**config.mk**
```make
export PLATFORM = asap7
export DESIGN_NAME = ema_mc_sched_flat
export DESIGN_NICKNAME = d
export VERILOG_FILES = /design/src/rtl/ema_mc_sched_if.sv /design/src/rtl/ema_mc_sched.sv /design/src/flat_wrapper.sv
export SDC_FILE = /design/constraint.sdc
export NUM_CORES = 1
export LEC_CHECK = 0
export ABC_CLOCK_PERIOD_IN_PS = 900
export BUFFER_PORTS_ARGS = -buffer_cell BUFx4_ASAP7_75t_R
export CAP_MARGIN = 20
export CORE_MARGIN = 1
export CORE_UTILIZATION = 50
export CORNER = TC
export CTS_BUF_LIST = BUFx8_ASAP7_75t_R BUFx16f_ASAP7_75t_R
export DETAILED_ROUTE_END_ITERATION = 10
export PLACE_DENSITY_LB_ADDON = 0.15
export SYNTH_ARGS = -nofsm -noshare
export SYNTH_HDL_FRONTEND = slang
export SYNTH_SLANG_ARGS = --single-unit
```
**constraint.sdc**
```tcl
# times in ps, capacitances in fF
create_clock -name clk -period 900 [get_ports clk]
set_input_delay 180 -clock clk [delete_from_list [all_inputs] [get_ports clk]]
set_output_delay 180 -clock clk [all_outputs]
set_load 0.5 [all_outputs]
```
**src/rtl/ema_mc_sched_if.sv**
```systemverilog
// ---------------------------------------------------------------------------
// ema_mc_sched_if
// Bundle between the per-channel sample sources / result consumer and the
// shared EMA scheduler.
//   req_i   [N_CH]    per-channel request, held until ack_o
//   x_i     [N_CH*W]  flattened signed samples, channel k at [k*W +: W]
//   alpha_i [16]      unsigned Q0.16 smoothing factor, sampled at grant
//   ack_o   [N_CH]    one-hot, one-cycle capture pulse
//   y_o     [W]       filtered result (signed)
//   ch_o    [CH_W]    channel tag for y_o
//   valid_o           one-cycle pulse qualifying y_o/ch_o
//   busy_o            scheduler is working on a sample
// master = requester/consumer side, slave = scheduler side.
// ---------------------------------------------------------------------------
interface ema_mc_sched_if #(
    parameter int N_CH = 4,
    parameter int W    = 16
);
    localparam int CH_W = (N_CH > 1) ? $clog2(N_CH) : 1;

    logic [N_CH-1:0]       req_i;
    logic [N_CH*W-1:0]     x_i;
    logic [15:0]           alpha_i;
    logic [N_CH-1:0]       ack_o;
    logic signed [W-1:0]   y_o;
    logic [CH_W-1:0]       ch_o;
    logic                  valid_o;
    logic                  busy_o;

    modport master (
        output req_i, x_i, alpha_i,
        input  ack_o, y_o, ch_o, valid_o, busy_o
    );

    modport slave (
        input  req_i, x_i, alpha_i,
        output ack_o, y_o, ch_o, valid_o, busy_o
    );
endinterface

```
**src/rtl/ema_mc_sched.sv**
```systemverilog
// ---------------------------------------------------------------------------
// ema_mc_sched
// Shares one EMA datapath (one multiplier) among N_CH requesters.
// Round-robin grant in IDLE, then SUB (d = x - y), MUL (p = d * alpha),
// UPD (y += p >>> 16, or y = x for a channel's first sample).
// Ports:
//   clk   rising-edge system clock
//   rst   synchronous, active-high reset
//   bus   ema_mc_sched_if.slave (requests, samples, alpha, ack, result)
// Grant-to-valid latency is 3 cycles; one sample every 4 cycles overall.
// ---------------------------------------------------------------------------
module ema_mc_sched #(
    parameter int N_CH = 4,
    parameter int W    = 16
) (
    input  logic           clk,
    input  logic           rst,
    ema_mc_sched_if.slave  bus
);
    localparam int CH_W = (N_CH > 1) ? $clog2(N_CH) : 1;
    localparam int PW   = W + 18;   // (W+1)-bit d times 17-bit {0,alpha}

    localparam logic [1:0] S_IDLE = 2'd0;
    localparam logic [1:0] S_SUB  = 2'd1;
    localparam logic [1:0] S_MUL  = 2'd2;
    localparam logic [1:0] S_UPD  = 2'd3;

    logic [1:0]            state;
    logic [CH_W-1:0]       ptr;
    logic [CH_W-1:0]       ch_r;
    logic signed [W-1:0]   x_r;
    logic [15:0]           alpha_r;
    logic signed [W:0]     d_r;
    logic signed [PW-1:0]  p_r;
    logic signed [W-1:0]   y_mem [N_CH];
    logic [N_CH-1:0]       primed;

    // ---------------- round-robin arbiter ----------------
    logic                  grant_found;
    logic [CH_W-1:0]       grant_ch;
    logic [CH_W-1:0]       idx;
    logic signed [W-1:0]   x_sel;

    // NOTE: every variable written here gets a default first, otherwise a
    // path that skips the assignment would infer a latch.
    always_comb begin
        grant_found = 1'b0;
        grant_ch    = ptr;
        idx         = '0;
        // Search starts one past the last grant and wraps, so the most
        // recently served channel has the lowest priority.
        for (int i = 1; i <= N_CH; i++) begin
            idx = CH_W'((int'(ptr) + i) % N_CH);
            if (!grant_found && bus.req_i[idx]) begin
                grant_found = 1'b1;
                grant_ch    = idx;
            end
        end
    end

    always_comb begin
        x_sel = '0;
        for (int k = 0; k < N_CH; k++) begin
            if (grant_ch == CH_W'(k)) begin
                x_sel = bus.x_i[k*W +: W];
            end
        end
    end

    // ---------------- datapath ----------------
    logic signed [W-1:0]   y_cur;
    logic signed [W:0]     d_next;
    logic signed [PW-1:0]  p_next;
    logic signed [W-1:0]   y_new;
    logic                  p_unused;

    assign y_cur  = y_mem[ch_r];
    assign d_next = $signed({x_r[W-1], x_r}) - $signed({y_cur[W-1], y_cur});
    assign p_next = $signed({{17{d_r[W]}}, d_r}) * $signed({{(W+2){1'b0}}, alpha_r});

    // Taking bits [W+15:16] is p >>> 16 truncated to W bits. Since alpha < 1
    // the updated value lies between old y and x, so the wrap-around add is
    // exact and needs no saturation.
    assign y_new  = primed[ch_r] ? (y_cur + p_r[W+15:16]) : x_r;

    // Fraction bits and guard bits of the product are intentionally dropped.
    assign p_unused = ^{p_r[15:0], p_r[PW-1:W+16]};

    assign bus.busy_o = (state != S_IDLE);

    // NOTE: sequential state uses non-blocking assignments so every register
    // samples pre-edge values regardless of statement order.
    always_ff @(posedge clk) begin
        if (rst) begin
            state       <= S_IDLE;
            ptr         <= CH_W'(N_CH - 1);
            ch_r        <= '0;
            x_r         <= '0;
            alpha_r     <= '0;
            d_r         <= '0;
            p_r         <= '0;
            primed      <= '0;
            // NOTE: the filter state bank is small and architecturally
            // visible (reset to 0), so it is cleared here rather than left
            // as an unreset RAM.
            for (int k = 0; k < N_CH; k++) begin
                y_mem[k] <= '0;
            end
            bus.ack_o   <= '0;
            bus.valid_o <= 1'b0;
            bus.y_o     <= '0;
            bus.ch_o    <= '0;
        end else begin
            bus.ack_o   <= '0;
            bus.valid_o <= 1'b0;
            case (state)
                S_IDLE: begin
                    if (grant_found) begin
                        ch_r                <= grant_ch;
                        ptr                 <= grant_ch;
                        x_r                 <= x_sel;
                        alpha_r             <= bus.alpha_i;
                        bus.ack_o[grant_ch] <= 1'b1;
                        state               <= S_SUB;
                    end
                end
                S_SUB: begin
                    d_r   <= d_next;
                    state <= S_MUL;
                end
                S_MUL: begin
                    p_r   <= p_next;
                    state <= S_UPD;
                end
                S_UPD: begin
                    y_mem[ch_r]  <= y_new;
                    primed[ch_r] <= 1'b1;
                    bus.y_o      <= y_new;
                    bus.ch_o     <= ch_r;
                    bus.valid_o  <= 1'b1;
                    state        <= S_IDLE;
                end
                default: state <= S_IDLE;
            endcase
        end
    end
endmodule

```
**src/flat_wrapper.sv**
```systemverilog
// flat-port wrapper written by rule: the top's interface ports become plain ports
module ema_mc_sched_flat 
#(
    parameter int N_CH = 4,
    parameter int W    = 16
)
  (clk, rst, bus_req_i, bus_x_i, bus_alpha_i, bus_ack_o, bus_y_o, bus_ch_o, bus_valid_o, bus_busy_o);
  ema_mc_sched_if #(.N_CH(N_CH), .W(W)) bus_i ();
  input  logic clk;
  input  logic rst;
  input wire logic [$bits(bus_i.req_i)-1:0] bus_req_i;
  input wire logic [$bits(bus_i.x_i)-1:0] bus_x_i;
  input wire logic [$bits(bus_i.alpha_i)-1:0] bus_alpha_i;
  output wire logic [$bits(bus_i.ack_o)-1:0] bus_ack_o;
  output wire logic [$bits(bus_i.y_o)-1:0] bus_y_o;
  output wire logic [$bits(bus_i.ch_o)-1:0] bus_ch_o;
  output wire logic [$bits(bus_i.valid_o)-1:0] bus_valid_o;
  output wire logic [$bits(bus_i.busy_o)-1:0] bus_busy_o;
  assign bus_i.req_i = bus_req_i;
  assign bus_i.x_i = bus_x_i;
  assign bus_i.alpha_i = bus_alpha_i;
  assign bus_ack_o = bus_i.ack_o;
  assign bus_y_o = bus_i.y_o;
  assign bus_ch_o = bus_i.ch_o;
  assign bus_valid_o = bus_i.valid_o;
  assign bus_busy_o = bus_i.busy_o;
  ema_mc_sched #(.N_CH(N_CH), .W(W)) u_core (.clk(clk), .rst(rst), .bus(bus_i));
endmodule
```
==> flow_summary.yaml, run 1 <==
route:
  routed_length_on_m2_microns: 2324
  detailroute.via_count: 19483
  detailedRoute.firstPassIterationCount: 5
  m3_length_microns: 3141
  detail-route-antenna-nets: 0
  vias_per_cell: 7.232
  avgRoutedWirePerCell_microns: 2.278
  drtIter0Drc: 407
  wl_m4_microns: 602
  wl_microns: 6137
  drc_errors: 0
  top_layer_used: "M5"
global_routing:
  vias_in_the_first_global_route: 18538
  grt.total_usage: 0.1169
  grt_start_max_net_pins: 51
  grt_overflow_total: 0
  grt_first_pass_wirelength_microns: 9712
layout:
  finish.net_count: 2850
  filler_cell_count: 2976
  final_core_utilization: 0.5508
  insertedDiodeCount: 0
  drive_gt1_frac: 0.3196
  areaGrowthSynthToFinish_pct: 8.771
  layout.cells.non_filler: 2694
floorplan:
  core_region_area_sq_um: 542.9
  placementRows: 86
  floorplan.die.width_microns: 25.45
  die-area_sq_um: 647.7
  io_pins: 110
  die_height_microns: 25.45
  initial_core_util: 0.5064
setup_path:
  crit_path_max_fanout: 7
  timing_worst_setup_path_type: "register to register"
  worstSetupEndpointType: "register"
  cp_data_arrival_time_ps: 945
  setup.worst_path.start_class: "register"
  worst_ep_required_time_ps: 976
cts:
  cts-root-to-sink-buffers: 2
  worstSkewPairLatency_ps: 95
  clock_sink_count: 164
  root_buffer: "BUFx8_ASAP7_75t_R"
  clock_tree.htree_level_count: 4
  path_clk_slew_ps: 16
  cts_made_buffers: 17
  tritoncts_clock_tree: "done"
timing:
  fin_worst_skew_ps: 25.04
  final-max-slew-violation-count: 0
  final_hold_viol_count: 0
  timing.max_slew.rel_slack: 0.1647
  hold_slack_ps: 51.80
  achievable-frequency_ghz: 1.151
  setup_failing_eps_final: 0
  unrepaired_setup_endpoints_after_global_routing: "false"
  tns_ps: 0
  finalCriticalPeriod_ps: 868.7
  layout_worst_path_cycle_share: 0.9652
  worst-slew-pin-transition_ps: 267.3
synth:
  synthesis.instances: 2405
  net_count_synth: 2746
  mappedNetlistArea_sq_um: 275.0
  yosysTopAreaCellShare: 0.1893
  yosys-top-cells-count: "INVx1_ASAP7_75t_R (549), NOR2x1_ASAP7_75t_R (279), FAx1_ASAP7_75t_R (255), DFFHQNx1_ASAP7_75t_R (164), BUFx2_ASAP7_75t_R (127)"
  synthMostInstantiatedCell: "INVx1_ASAP7_75t_R"
  synth_seq_area_share: 0.1739
  synth.ff_latch_count: 164
  post_synth.cell_area_avg_sq_um: 0.1143
  synthDominantAreaCellType: "FAx1_ASAP7_75t_R"
  synth_warnings: 1
  synth_cell_type_count: 45
  synth_top_flop_cell: "DFFHQNx1_ASAP7_75t_R"
  async_flop_share: 0
  post_synth_main_area_contributors: "FAx1_ASAP7_75t_R (19%), DFFHQNx1_ASAP7_75t_R (17%), NOR2x1_ASAP7_75t_R (8.9%), INVx1_ASAP7_75t_R (8.7%), XNOR2x2_ASAP7_75t_R (6.8%)"
power:
  power_per_cell_area_nw_per_um2: 4448
  worst_ir_drop_vdd_mv: 1.738
  total_power_mw: 1.330
  leakage_nw: 276.9
placement:
  hpwl_microns: 5037
  placed_instances: 2632
  place_congestion: 0.5985
  numPortBuffers: 109
flow_run:
  drv.max_cap_violation_count: 0
run_status:
  outcome: "complete, no violations"
worst_hold_path:
  type_of_the_most_critical_hold_path: "register to register"
-- kinds of logic (layout without fill, tap and decap cells) --
family	after synthesis	count (layout)	synth area share
buffers and inverters	692	809	0.1283
and+or+nand+nor	682	682	0.2209
AOI/OAI and AO/OA	394	394	0.1665
adders and majority gates	314	314	0.2175
DFF	164	164	0.1739
xor gates and xnor gates	159	159	0.09290
-- state kept, by name, indices dropped and copies added, names as in the netlist, named ones only --
name	cells
u_core.alpha_r	16
u_core.bus.ack_o	4
u_core.bus.ch_o	2
u_core.bus.valid_o	1
u_core.bus.y_o	16
u_core.ch_r	2
u_core.d_r	17
u_core.p_r	16
u_core.primed	4
u_core.ptr	2
u_core.state	2
u_core.x_r	16
u_core.y_mem	64
-- critical path: stages (launching register included) --
cell,delay [ps]
DFFHQNx1_ASAP7_75t_R,81
BUFx3_ASAP7_75t_R,39
NOR2x1_ASAP7_75t_R,19
FAx1_ASAP7_75t_R,75
XNOR2x2_ASAP7_75t_R,43
XNOR2x2_ASAP7_75t_R,37
FAx1_ASAP7_75t_R,40
INVx1_ASAP7_75t_R,20
FAx1_ASAP7_75t_R,44
INVx1_ASAP7_75t_R,20
FAx1_ASAP7_75t_R,41
INVx1_ASAP7_75t_R,20
FAx1_ASAP7_75t_R,53
BUFx3_ASAP7_75t_R,26
XOR2x2_ASAP7_75t_R,40
NAND2x1_ASAP7_75t_R,18
OA21x2_ASAP7_75t_R,32
MAJx2_ASAP7_75t_R,29
MAJx2_ASAP7_75t_R,28
MAJx2_ASAP7_75t_R,29
MAJx2_ASAP7_75t_R,33
OA21x2_ASAP7_75t_R,30
AND3x1_ASAP7_75t_R,21
NOR3x1_ASAP7_75t_R,13
OA211x2_ASAP7_75t_R,32
-- per-stage QoR --
step                setup WS, ps  area, sq um
global route              0.2617        299.1
CTS                        2.490        296.7
floorplan                  1.085        275.2
detailed placement        -17.70        288.4
finish                     31.32        299.1
global placement           4.396        288.4
-- routing by layer --
metal	track usage	vias to the layer above
M7	0	-
M6	0	0
M5	0.01372	0
M4	0.02790	71
M3	0.2447	1114
M2	0.2799	11191
M1	-	7107
-- repair_timing --
item | in CTS | in global routing
endpoints found under the hold margin | 0 | 0
gates resized for setup | 0 | 4
hold buffers | 0 | 0
setup endpoints to repair | 3 | 5
pin swaps | 5 | 12
setup buffers | 4 | 26
-- worst paths after layout --
| check | start | to | slack, ps | depth (start not counted) |
|---|---|---|---|---|
| hold reg to reg | u_core.bus.y_o[0] | u_core.bus.y_o[0] | 52 | 1 |
| hold / removal | u_core.bus.y_o[0] | u_core.bus.y_o[0] | 52 | 1 |
| setup reg to reg | u_core.alpha_r[7] | u_core.p_r[31] | 31 | 24 |
| setup / recovery | u_core.alpha_r[7] | u_core.p_r[31] | 31 | 24 |
-- layout by cell type, fill, tap and decap left out, drive strengths merged, types with 41 or more instances in the layout --
| master | count |
|---|---|
| FA | 255 |
| INV | 557 |
| AND3 | 44 |
| OA21 | 59 |
| OAI21 | 55 |
| AND2 | 53 |
| NAND2 | 112 |
| MAJ | 59 |
| NOR2 | 281 |
| OR3 | 61 |
| DFFHQN | 164 |
| BUF | 248 |
| AO21 | 78 |
| XNOR2 | 118 |
| XOR2 | 41 |
| OR2 | 92 |
| OA211 | 93 |
-- layout make-up --
| cell class | count | area, sq um | area share |
|---|---|---|---|
| Timing Repair Buffer | 228 | 22.23 | 0.07435 |
| Inverter | 549 | 24.04 | 0.08039 |
| Sequential cell | 164 | 47.88 | 0.1601 |
| Clock buffer | 20 | 5.978 | 0.01999 |
| Multi-Input combinational cell | 1549 | 192.0 | 0.6419 |
| Tap cell | 172 | 5.016 | 0.01677 |
| Clock inverter | 12 | 1.954 | 0.006533 |
-- power by group --
part	switching [mW]	internal (mW)	total, mW
logic	0.444	0.365	0.810
clock network	0.104	0.148	0.252
registers	0.0269	0.242	0.269
total	0.575	0.755	1.33
Note: power is estimated with default switching activity, not from simulation.
==> run 2, diff against run 1 <==
--- a/config.mk
+++ b/config.mk
@@ -11,7 +11,7 @@
 export CORE_MARGIN = 1
 export CORE_UTILIZATION = 50
 export CORNER = TC
-export CTS_BUF_LIST = BUFx8_ASAP7_75t_R BUFx16f_ASAP7_75t_R
+export CTS_BUF_LIST = BUFx16f_ASAP7_75t_R
 export DETAILED_ROUTE_END_ITERATION = 10
 export PLACE_DENSITY_LB_ADDON = 0.15
 export SYNTH_ARGS = -nofsm -noshare
==> flow_summary.yaml, run 2 (synthesis gave the netlist of run 1 again) <==
run_status:
  outcome: "complete, no violations"
floorplan:
  floorplan.die.width_microns: 25.45
  io_pins: 110
  initial_core_util: 0.5064
  die_height_microns: 25.45
  die-area_sq_um: 647.7
  placementRows: 86
  core_region_area_sq_um: 542.9
setup_path:
  family_of_cells_with_the_greatest_summed_delay_on_the_critical_path: "adder cells"
  rr_startpoint: "u_core.alpha_r[5]"
  setup.worst_path.start_class: "register"
  cpMostUsedCell: "FAx1_ASAP7_75t_R"
  crit_path_max_fanout: 14
  worst_ep_required_time_ps: 966
  critical_path.slowest_cell: "FAx1_ASAP7_75t_R"
  cp_data_arrival_time_ps: 934
  timing.critical_path.cells: "BUFx3 -> NOR2x1 -> FAx1 -> INVx1 -> FAx1 -> INVx1 -> FAx1 -> INVx1 -> FAx1 -> INVx1 -> FAx1 -> INVx1 -> FAx1 -> XOR2x2 -> NAND2x1 -> OA21x2 -> AND2x2 -> OA211x2 -> OR3x1 -> AO21x2 -> OR4x1 -> OA211x2"
  regToRegEndpoint: "u_core.p_r[31]"
  worst-r2r-cell-count: 22
  regToRegSetupSlack_ps: 33
  slowest_delay_ps: 84
  worstSetupEndpointType: "register"
  crit_start: "u_core.alpha_r[5]"
  worstPathBufferInverterCount: 6
  timing_worst_setup_path_type: "register to register"
cts:
  root_buffer: "BUFx16f_ASAP7_75t_R"
  cts-root-to-sink-buffers: 2
  cts_made_buffers: 17
  clock_sink_count: 164
  clock_tree.htree_level_count: 4
  worstSkewPairLatency_ps: 78
  path_clk_slew_ps: 15
  tritoncts_clock_tree: "done"
layout:
  areaGrowthSynthToFinish_pct: 8.702
  layout_commonest_cell: "INVx1_ASAP7_75t_R"
  layout.cells.most_common_list: "INVx1_ASAP7_75t_R (549), NOR2x1_ASAP7_75t_R (277), FAx1_ASAP7_75t_R (255)"
  largestRegisters: "u_core.y_mem (64), u_core.d_r (17)"
  filler_cell_count: 2983
  layout.cells.non_filler: 2693
  finish.net_count: 2849
  drive_gt1_frac: 0.3189
  insertedDiodeCount: 0
  largest-register: "u_core.y_mem"
  largest_register_ffs: 64
timing:
  layout_worst_path_cycle_share: 0.9636
  final-max-slew-violation-count: 0
  finalCriticalPeriod_ps: 867.3
  unrepaired_setup_endpoints_after_global_routing: "false"
  worst-slew-pin-transition_ps: 265.5
  achievable-frequency_ghz: 1.153
  tns_ps: 0
  timing.max_slew.rel_slack: 0.1704
  hold_slack_ps: 51.80
  fin_worst_skew_ps: 25.21
  final_hold_viol_count: 0
  setup_failing_eps_final: 0
global_routing:
  grt_first_pass_wirelength_microns: 9715
  vias_in_the_first_global_route: 18534
  grt_start_max_net_pins: 51
  grt_overflow_total: 0
  grt.total_usage: 0.1170
placement:
  placed_instances: 2632
  hpwl_microns: 5037
  place_congestion: 0.5985
  numPortBuffers: 109
flow_run:
  drv.max_cap_violation_count: 0
worst_hold_path:
  worstHoldEndpoint: "u_core.bus.y_o[0]"
  type_of_the_most_critical_hold_path: "register to register"
  min_path_cells: 1
  min-delay-start: "u_core.bus.y_o[0]"
power:
  leakage_nw: 276.6
  worst_ir_drop_vdd_mv: 1.792
  power_per_cell_area_nw_per_um2: 4442
route:
  drc_errors: 0
  detailedRoute.firstPassIterationCount: 6
  detail-route-antenna-nets: 0
  detailroute.via_count: 19543
  vias_per_cell: 7.257
  avgRoutedWirePerCell_microns: 2.277
  drtIter0Drc: 396
  wl_microns: 6131
==> run 2: changes by cell type in the layout (fill, tap and decap cells not counted), sizes merged <==
cell / before / now
BUF: 248 / 245
INV: 557 / 559
==> run 2: repair_timing <==
item / in CTS / in global routing
cloned: 0 / 0
resized for setup: 0 / 3
pin swaps: 5 / 12
hold buffers: 0 / 0
setup endpoints to repair: 3 / 5
setup buffers: 4 / 25
==> run 2: final cells by class <==
type | instances | area, sq um | area share
multi-input combinational | 1549 | 192.0 | 0.6423
sequential | 164 | 47.87 | 0.1602
inverter | 549 | 24.04 | 0.08044
timing repair buffer | 227 | 22.15 | 0.07410
clock buffer | 18 | 5.774 | 0.01932
tap | 172 | 5.016 | 0.01678
clock inverter | 14 | 2.070 | 0.006927
==> run 2: metal layers <==
metal  routed length (microns)  GRT usage
M7                           0          0
M5                          66    0.01372
M6                           0          0
M3                        3140     0.2449
M2                        2322     0.2799
M4                         602    0.02808
==> run 2: stage by stage <==
step / total power, mW / instance area [sq um] / util / worst slack, ps
after floorplan: 0.9568 / 275.2 / - / 1.085
after global placement: 1.054 / 288.4 / 0.5312 / 4.396
after detailed placement: 1.058 / 288.4 / 0.5312 / -17.70
after CTS: 1.311 / 296.6 / 0.5463 / 3.410
after global routing: 1.372 / 298.9 / 0.5505 / 0.9097
final: 1.327 / 298.9 / 0.5505 / 32.74
==> run 2: where the power goes <==
group	total (mW)	switching (mW)	leakage [nW]	internal (mW)
Sequential	0.269	0.0269	36.6	0.242
Clock	0.249	0.104	10.6	0.145
Combinational	0.810	0.444	229	0.365
Total	1.33	0.575	277	0.752
==> run 2: how the worst max path moves through the flow <==
stage,slack [ps],to,cells past startpoint
finish,33,u_core.p_r[31],22
global route,0.9,u_core.p_r[31],22
CTS,3,u_core.p_r[31],22
detailed placement,-18,u_core.p_r[31],23
global placement,4,u_core.p_r[31],23
floorplan,1,u_core.p_r[31],22
==> run 3, diff against run 2 <==
--- a/config.mk
+++ b/config.mk
@@ -14,6 +14,8 @@
 export CTS_BUF_LIST = BUFx16f_ASAP7_75t_R
 export DETAILED_ROUTE_END_ITERATION = 10
 export PLACE_DENSITY_LB_ADDON = 0.15
+export RECOVER_POWER = 50
 export SYNTH_ARGS = -nofsm -noshare
 export SYNTH_HDL_FRONTEND = slang
 export SYNTH_SLANG_ARGS = --single-unit
+export TNS_END_PERCENT = 20
==> flow_summary.yaml, run 3 (synthesis gave the netlist of run 1 again) <==
setup_path:
  timing_worst_setup_path_type: "register to register"
  worst_ep_required_time_ps: 968
  worstPathBufferInverterCount: 6
  worstSetupEndpointType: "register"
  setup.worst_path.start_class: "register"
  regToRegEndpoint: "u_core.p_r[31]"
  timing.critical_path.cells: "BUFx3 -> NOR2x1 -> FAx1 -> INVx1 -> FAx1 -> INVx1 -> FAx1 -> INVx1 -> FAx1 -> INVx1 -> FAx1 -> INVx1 -> FAx1 -> XOR2x2 -> NAND2x1 -> OA21x2 -> AND2x2 -> OA211x2 -> OR3x1 -> AO21x2 -> OR4x1 -> OA211x2"
  critical_path.slowest_cell: "FAx1_ASAP7_75t_R"
  rr_startpoint: "u_core.alpha_r[5]"
  cp_data_arrival_time_ps: 935
  crit_path_max_fanout: 14
  regToRegSetupSlack_ps: 34
  slowest_delay_ps: 84
  worst-r2r-cell-count: 22
  cpMostUsedCell: "FAx1_ASAP7_75t_R"
  family_of_cells_with_the_greatest_summed_delay_on_the_critical_path: "adder cells"
timing:
  worst-slew-pin-transition_ps: 293.1
  final-max-slew-violation-count: 0
  hold_slack_ps: 51.84
  finalCriticalPeriod_ps: 866.3
  layout_worst_path_cycle_share: 0.9626
  final_hold_viol_count: 0
  setup_failing_eps_final: 0
  fin_worst_skew_ps: 27.36
  unrepaired_setup_endpoints_after_global_routing: "false"
  achievable-frequency_ghz: 1.154
  timing.max_slew.rel_slack: 0.08408
route:
  wl_microns: 6139
  drtIter0Drc: 412
  detail-route-antenna-nets: 0
  detailroute.via_count: 19513
  detailedRoute.firstPassIterationCount: 6
  vias_per_cell: 7.246
  drc_errors: 0
  avgRoutedWirePerCell_microns: 2.280
global_routing:
  grt.total_usage: 0.1170
  grt_first_pass_wirelength_microns: 9715
  grt_start_max_net_pins: 51
  vias_in_the_first_global_route: 18534
  grt_overflow_total: 0
run_status:
  outcome: "complete, no violations"
worst_hold_path:
  worstHoldEndpoint: "u_core.bus.y_o[0]"
  min_path_cells: 1
  min-delay-start: "u_core.bus.y_o[0]"
  type_of_the_most_critical_hold_path: "register to register"
layout:
  largest-register: "u_core.y_mem"
  filler_cell_count: 2985
  areaGrowthSynthToFinish_pct: 8.675
  largestRegisters: "u_core.y_mem (64), u_core.d_r (17)"
  finish.net_count: 2849
  drive_gt1_frac: 0.3181
  layout.cells.most_common_list: "INVx1_ASAP7_75t_R (550), NOR2x1_ASAP7_75t_R (277), FAx1_ASAP7_75t_R (255)"
  insertedDiodeCount: 0
  finalInstanceArea_sq_um: 298.8
  largest_register_ffs: 64
  layout_commonest_cell: "INVx1_ASAP7_75t_R"
cts:
  cts-root-to-sink-buffers: 2
  clock_tree.htree_level_count: 4
  post_cts_hold_buffer_count: 0
  path_clk_slew_ps: 15
  tritoncts_clock_tree: "done"
  cts_made_buffers: 17
  clock_sink_count: 164
  root_buffer: "BUFx16f_ASAP7_75t_R"
  worstSkewPairLatency_ps: 81
power:
  power_per_cell_area_nw_per_um2: 4446
  net-switching-power_mw: 0.5759
  power_frac_comb: 0.610
  power_switching_share: 0.4335
  p_int_mw: 0.7524
  clock_power_share: 0.187
  worst_ir_drop_vdd_mv: 1.792
  leakage_nw: 276.4
  seq_pwr_share: 0.202
placement:
  numPortBuffers: 109
  place_congestion: 0.5985
  place_area_sq_um: 288.4
  hpwl_microns: 5037
floorplan:
  die_height_microns: 25.45
  floorplan.die.width_microns: 25.45
  placementRows: 86
  die-area_sq_um: 647.7
  core_region_area_sq_um: 542.9
  initial_core_util: 0.5064
  io_pins: 110
flow_run:
  drv.max_cap_violation_count: 0
run 3: cell count changes in the layout (fill, tap and decap cells not counted):
cell,previous run,this run
INVx1_ASAP7_75t_R,549,550
BUFx2_ASAP7_75t_R,0,3
BUFx3_ASAP7_75t_R,107,104
DFFHQNx2_ASAP7_75t_R,3,2
DFFHQNx1_ASAP7_75t_R,161,162
INVx2_ASAP7_75t_R,6,5
run 3: power by group through the flow:
stage | logic [mW] | clock network (mW) | registers, mW
floorplan | 0.696 | 0 | 0.261
finish | 0.811 | 0.249 | 0.269
global placement | 0.779 | 0 | 0.275
detailed placement | 0.782 | 0 | 0.275
global route | 0.845 | 0.257 | 0.270
CTS | 0.792 | 0.250 | 0.269
run 3: timing repair:
item / 4_1_cts / 5_1_grt
resized for setup: 0 / 3
setup buffers: 4 / 25
setup endpoints to repair: 3 / 5
pin swaps: 5 / 12
run 3: cell type report:
type                            count  area (sq um)  area share
Multi-Input combinational cell   1549         192.0      0.6424
Inverter                          549         24.03     0.08041
Timing Repair Buffer              227         22.10     0.07397
Clock buffer                       18         5.774     0.01932
Clock inverter                     14         2.070    0.006929
Tap cell                          172         5.016     0.01679
Sequential cell                   164         47.85      0.1601
run 3: worst max-delay path by stage:
| stage | start | end | depth (start not counted) |
|---|---|---|---|
| 2_1_floorplan | u_core.d_r[16] | u_core.p_r[31] | 22 |
| 3_3_place_gp | u_core.d_r[8] | u_core.p_r[31] | 23 |
| 3_5_place_dp | u_core.d_r[8] | u_core.p_r[31] | 23 |
| 4_1_cts | u_core.alpha_r[6] | u_core.p_r[31] | 22 |
| 5_1_grt | u_core.alpha_r[5] | u_core.p_r[31] | 22 |
| 6_report | u_core.alpha_r[5] | u_core.p_r[31] | 22 |
run 3: per-stage QoR:
step	power, mW	setup WS [ps]	instances	TNS (ps)	util
after floorplan	0.9568	1.085	2405	0	-
after global placement	1.054	4.396	2632	0	0.5312
after detailed placement	1.058	-17.70	2632	-32.76	0.5312
after CTS	1.311	3.410	2668	0	0.5463
after global routing	1.372	0.9097	2693	0	0.5504
final	1.329	33.67	2693	0	0.5504
run 3: per-layer routing:
metal | up-vias | routed length (microns) | global-route usage
M1 | 7107 | - | -
M2 | 11199 | 2318 | 0.2799
M3 | 1144 | 3143 | 0.2449
M4 | 63 | 612 | 0.02808
M5 | 0 | 64 | 0.01372
M6 | 0 | 0 | 0
M7 | - | 0 | 0
